===== src/rtl/note_sequencer.sv =====
// Demo song player: walks an 8-entry song ROM and drives the one-hot note_sel bus of the tone stage.
// All outputs registered; a note is valid the cycle after a start edge; no backpressure, stop aborts on the next edge.
module note_sequencer #(
  parameter int unsigned QUARTER_NOTE = 25_000_000,
  parameter int unsigned GAP_CYCLES   = 2_500_000
) (
  input  logic       CLK,
  input  logic       RST_N,
  input  logic       start,
  input  logic       stop,
  input  logic       loop_en,
  output logic [7:0] note_sel,
  output logic       busy,
  output logic [2:0] step_idx,
  output logic       song_done
);

  localparam logic [31:0] QN = 32'(QUARTER_NOTE);
  localparam logic [31:0] GP = 32'(GAP_CYCLES);

  // Entry layout {dur[1:0], rest, code[2:0]}; an entry lasts (dur+1) quarter notes.
  localparam logic [5:0] SONG [8] = '{
    {2'd0, 1'b0, 3'd6},  // E-low
    {2'd0, 1'b0, 3'd5},  // A
    {2'd0, 1'b0, 3'd4},  // D
    {2'd0, 1'b0, 3'd3},  // G
    {2'd0, 1'b0, 3'd2},  // B
    {2'd1, 1'b0, 3'd1},  // E-high
    {2'd0, 1'b1, 3'd0},  // rest
    {2'd3, 1'b0, 3'd0}   // A-high
  };

  typedef enum logic [1:0] {S_IDLE, S_NOTE, S_GAP} state_t;

  state_t      state;
  state_t      state_nxt;
  logic [31:0] cnt;
  logic        start_q;
  logic        start_edge;
  logic [2:0]  idx_nxt;
  logic        done_nxt;
  logic [7:0]  note_nxt;
  logic        busy_nxt;
  logic [1:0]  cur_dur;
  logic [31:0] note_len;
  logic        nxt_rest;
  logic [2:0]  nxt_code;

  assign start_edge = start & ~start_q;
  assign cur_dur    = SONG[step_idx][5:4];
  // Sounding part of the entry; the gap is carved out of the entry's own period.
  assign note_len   = ({30'd0, cur_dur} + 32'd1) * QN - GP;
  assign nxt_rest   = SONG[idx_nxt][3];
  assign nxt_code   = SONG[idx_nxt][2:0];

  always_ff @(posedge CLK or negedge RST_N) begin
    if (!RST_N) begin
      state     <= S_IDLE;
      cnt       <= '0;
      start_q   <= 1'b0;
      step_idx  <= 3'd0;
      note_sel  <= 8'h00;
      busy      <= 1'b0;
      song_done <= 1'b0;
    end else begin
      state     <= state_nxt;
      start_q   <= start;
      step_idx  <= idx_nxt;
      note_sel  <= note_nxt;
      busy      <= busy_nxt;
      song_done <= done_nxt;
      if (state_nxt != state || state == S_IDLE)
        cnt <= '0;
      else
        cnt <= cnt + 32'd1;
    end
  end

  always_comb begin
    state_nxt = state;
    idx_nxt   = step_idx;
    done_nxt  = 1'b0;
    if (stop) begin
      state_nxt = S_IDLE;
    end else begin
      case (state)
        S_IDLE: begin
          if (start_edge) begin
            state_nxt = S_NOTE;
            idx_nxt   = 3'd0;
          end
        end
        S_NOTE: begin
          if (cnt == note_len - 32'd1)
            state_nxt = S_GAP;
        end
        S_GAP: begin
          if (cnt == GP - 32'd1) begin
            if (step_idx != 3'd7) begin
              state_nxt = S_NOTE;
              idx_nxt   = step_idx + 3'd1;
            end else if (loop_en) begin
              state_nxt = S_NOTE;
              idx_nxt   = 3'd0;
            end else begin
              state_nxt = S_IDLE;
              done_nxt  = 1'b1;
            end
          end
        end
        default: state_nxt = S_IDLE;
      endcase
    end
  end

  // Outputs are computed from the next state so the registered values line up with it.
  always_comb begin
    note_nxt = 8'h00;
    busy_nxt = (state_nxt != S_IDLE);
    if (state_nxt == S_NOTE && !nxt_rest)
      note_nxt = 8'd1 << nxt_code;
  end

endmodule


===== config.mk =====
export PLATFORM = asap7
export DESIGN_NAME = note_sequencer
export DESIGN_NICKNAME = d
export VERILOG_FILES = /design/src/rtl/note_sequencer.sv
export SDC_FILE = /design/constraint.sdc
export NUM_CORES = 1
export LEC_CHECK = 0
export ABC_AREA = 1
export BUFFER_PORTS_ARGS = -buffer_cell BUFx4_ASAP7_75t_R
export CORE_MARGIN = 2
export CORE_UTILIZATION = 58
export CORNER = BC
export DETAILED_ROUTE_END_ITERATION = 10
export PLACE_DENSITY_LB_ADDON = 0.15
export SLEW_MARGIN = 20
export SYNTH_ARGS = -nofsm -noshare
export SYNTH_HDL_FRONTEND = slang
export SYNTH_SLANG_ARGS = --single-unit

===== constraint.sdc =====
# times in ps, capacitances in fF
create_clock -name CLK -period 564 [get_ports CLK]
set_clock_uncertainty 5 [all_clocks]
set_input_delay 28.2 -clock CLK [delete_from_list [all_inputs] [get_ports CLK]]
set_output_delay 28.2 -clock CLK [all_outputs]
set_load 0.5 [all_outputs]

==> flow_summary.ini <==
[pwr]
p_comb_frac = 0.123
leakage_nw = 28.7
seqPwrFrac = 0.441
ir_drop_uv = 1250
netSwitchingFraction = 0.359
p_int_w = 0.000103
switchingPower_w = 0.0000579
clkPwrFrac = 0.436
power_density_mw_per_mm2 = 2850

[cts]
cts_tree = built
clkTransAtPathRegs_ps = 34
htree_levels = 2
cts_resized = 0
cts_buffers = 5
cts.sinks = 47
cts.path.max_buffers = 2
cts-root-buf = BUFx2
clock_latency_ps = 43

[layout]
drive_gt1_frac = 0.290
area_growth_pct = 11.8
diodes = 0
fin_nets = 439
fillers = 447

[synthesis]
synthDistinctLibCells = 31
synth.area.top_cells = DFFASRHQNx1 35%, NOR2x2 9.5%, NAND2x1 8.1%
yosysTopAreaCell = DFFASRHQNx1
synth_seq_cells = 47
synth.most_common_cell = INVx1
synth_top_area_share = 0.352
synth_ff_type = DFFASRHQNx1
async_reset_ff_frac = 1.00
synth.avg_cell_area_um2 = 0.137
yosys_warnings = 1
yosysSeqAreaShare = 0.352
syn_inst = 368
netlist_top_cells_count = 55 x INVx1, 47 x DFFASRHQNx1, 47 x NAND2x1, 47 x NOR2x1, 33 x NOR2x2
netlist_area_um2 = 50.6

[worst_setup_path]
end_kind = flop
critPathMaxFanout = 13
crit_required_ps = 587
cp_data_arrival_time_ps = 346
critPathKind = flop to flop
start_kind = flop

[sta]
setup_viol = 0
finalHoldViolations = 0
period_share = 0.573
final.setup.tns_ps = 0
maxSlewHeadroom = 0.717
timing.final.max_slew_violations = 0
max_freq_ghz = 3.09
worst_slew_pin_slew_ps = 90.6
setup_ws_ps = 241
min_period_ps = 323
rsz0062_at_grt = false

[floorplanning]
die_w_um = 13.3
die_h_um = 13.3
ios = 18
start_util = 0.615
std_cell_rows = 33
dieArea_um2 = 178
coreArea_um2 = 82.3

[route]
drc = 0
drt_iter0_markers = 50
ant_nets = 0
vias = 2989
routed_wl_um = 730
wl_per_cell_um = 1.46
firstDrtPassIters = 2
vias_per_cell = 5.97

[run_status]
status = complete, no violations

[flow_run]
drv_cap = 0

[placed_design]
dpl.hpwl_um = 586
io_buffers = 16
place.gp.congestion = 0.534
pre_cts_slack_ps = 240

[global_routing]
grt_overflow = 0
grt_pass1_vias = 2688
grt_first_pass_wirelength_um = 1230
track_usage = 0.0513
grt_start_max_net_pins = 48

[hold_path]
hold_class = input pin to asynchronous set/reset pin
==> power by group through the flow <==
| stage | clock (W) | combinational, W | sequential (W) |
|---|---|---|---|
| 5_1_grt | 0.0000743 | 0.0000210 | 0.0000711 |
| 3_5_place_dp | 0 | 0.0000176 | 0.0000734 |
| 2_1_floorplan | 0 | 0.0000146 | 0.0000733 |
| 6_report | 0.0000702 | 0.0000199 | 0.0000710 |
| 4_1_cts | 0.0000707 | 0.0000181 | 0.0000710 |
| 3_3_place_gp | 0 | 0.0000175 | 0.0000734 |
==> layer usage <==
metal,track usage,up-vias,routed length (um)
M7,0,-,0
M5,0.00794,0,7
M6,0,0,0
M3,0.109,98,375
M1,-,1199,-
M4,0.0122,9,37
M2,0.118,1683,310
==> placed cells by master, fill, tap and decap left out, types with 2 or more instances in the layout <==
cell type     n
OA21x2        5
AND2x2       12
BUFx16f       2
NOR3x2        2
XNOR2x2       4
XOR2x2       23
AOI21x1       9
OAI21x1      11
INVx2         6
NOR2x2       33
NAND2x1      47
NOR2x1       47
NAND2x2       7
INVx1        55
DFFASRHQNx1  47
NOR3x1        3
NAND3x1      11
AO21x1        6
TIEHIx1      47
AND3x1       13
OR4x1         3
OR2x2         3
BUFx4        16
AND4x1        6
BUFx2         8
==> area by class of cell <==
type | count | area (um2) | area share
tap | 66 | 1.92 | 0.0340
clock inverter | 2 | 0.175 | 0.00309
multi-input combinational | 250 | 28.7 | 0.507
inverter | 61 | 2.76 | 0.0487
timing repair buffer | 21 | 2.49 | 0.0441
tie | 48 | 2.10 | 0.0371
sequential | 47 | 17.8 | 0.315
clock buffer | 6 | 0.598 | 0.0106
==> repair_timing <==
item,in CTS,in global routing
setup buffers,0,0
hold buffers,3,0
hold endpoints to repair,48,0
==> flip-flops by register name, indices dropped and copies added (netlist names) <==
signal / flops
busy: 1
cnt: 32
note_sel: 7
song_done: 1
start_q: 1
state: 2
step_idx: 3
==> critical path: stages (launching register included) <==
cell and delay (ps):
DFFASRHQNx1 62, INVx1 22, NOR2x1 13, NAND2x1 14
NOR2x1 10, NAND2x1 10, NOR2x1 10, NAND3x1 15
NOR3x1 15, OAI21x1 19, NAND2x2 25, BUFx16f 26
BUFx16f 27, NOR2x2 9
==> logic make-up after synthesis <==
family / Yosys count / synth area share
flops: 47 / 0.352
compound gates: 31 / 0.0666
simple gates: 192 / 0.415
other cells: 2 / 0.00173
buf+inv: 69 / 0.0787
xor+xnor: 27 / 0.0856
==> stage by stage <==
| stage | utilization | area, um2 | power [W] | std cells | hold WS [ps] |
|---|---|---|---|---|---|
| floorplan | - | 52.6 | 0.0000878 | 414 | 6.30 |
| global placement | 0.668 | 54.9 | 0.0000909 | 488 | 31.3 |
| detailed placement | 0.668 | 54.9 | 0.0000910 | 488 | 31.3 |
| CTS | 0.680 | 55.9 | 0.000160 | 499 | 2.99 |
| global route | 0.688 | 56.6 | 0.000166 | 501 | 0.282 |
| finish | 0.688 | 56.6 | 0.000161 | 501 | 0.951 |
==> worst paths after layout <==
kind                                               to  cells after the start         startpoint  slack (ps)
min in group CLK                    start_q$_DFF_PN0_                      3              start           9
worst min-delay path                 cnt[9]$_DFF_PN0_                      2              RST_N           1
worst max register to register      cnt[25]$_DFF_PN0_                     13  cnt[21]$_DFF_PN0_         241
max in group asynchronous       step_idx[2]$_DFF_PN0_                      2              RST_N         524
worst min register to register       cnt[0]$_DFF_PN0_                      1   cnt[0]$_DFF_PN0_          51
worst max-delay path                cnt[25]$_DFF_PN0_                     13  cnt[21]$_DFF_PN0_         241
Note: power is estimated with default switching activity, not from simulation.
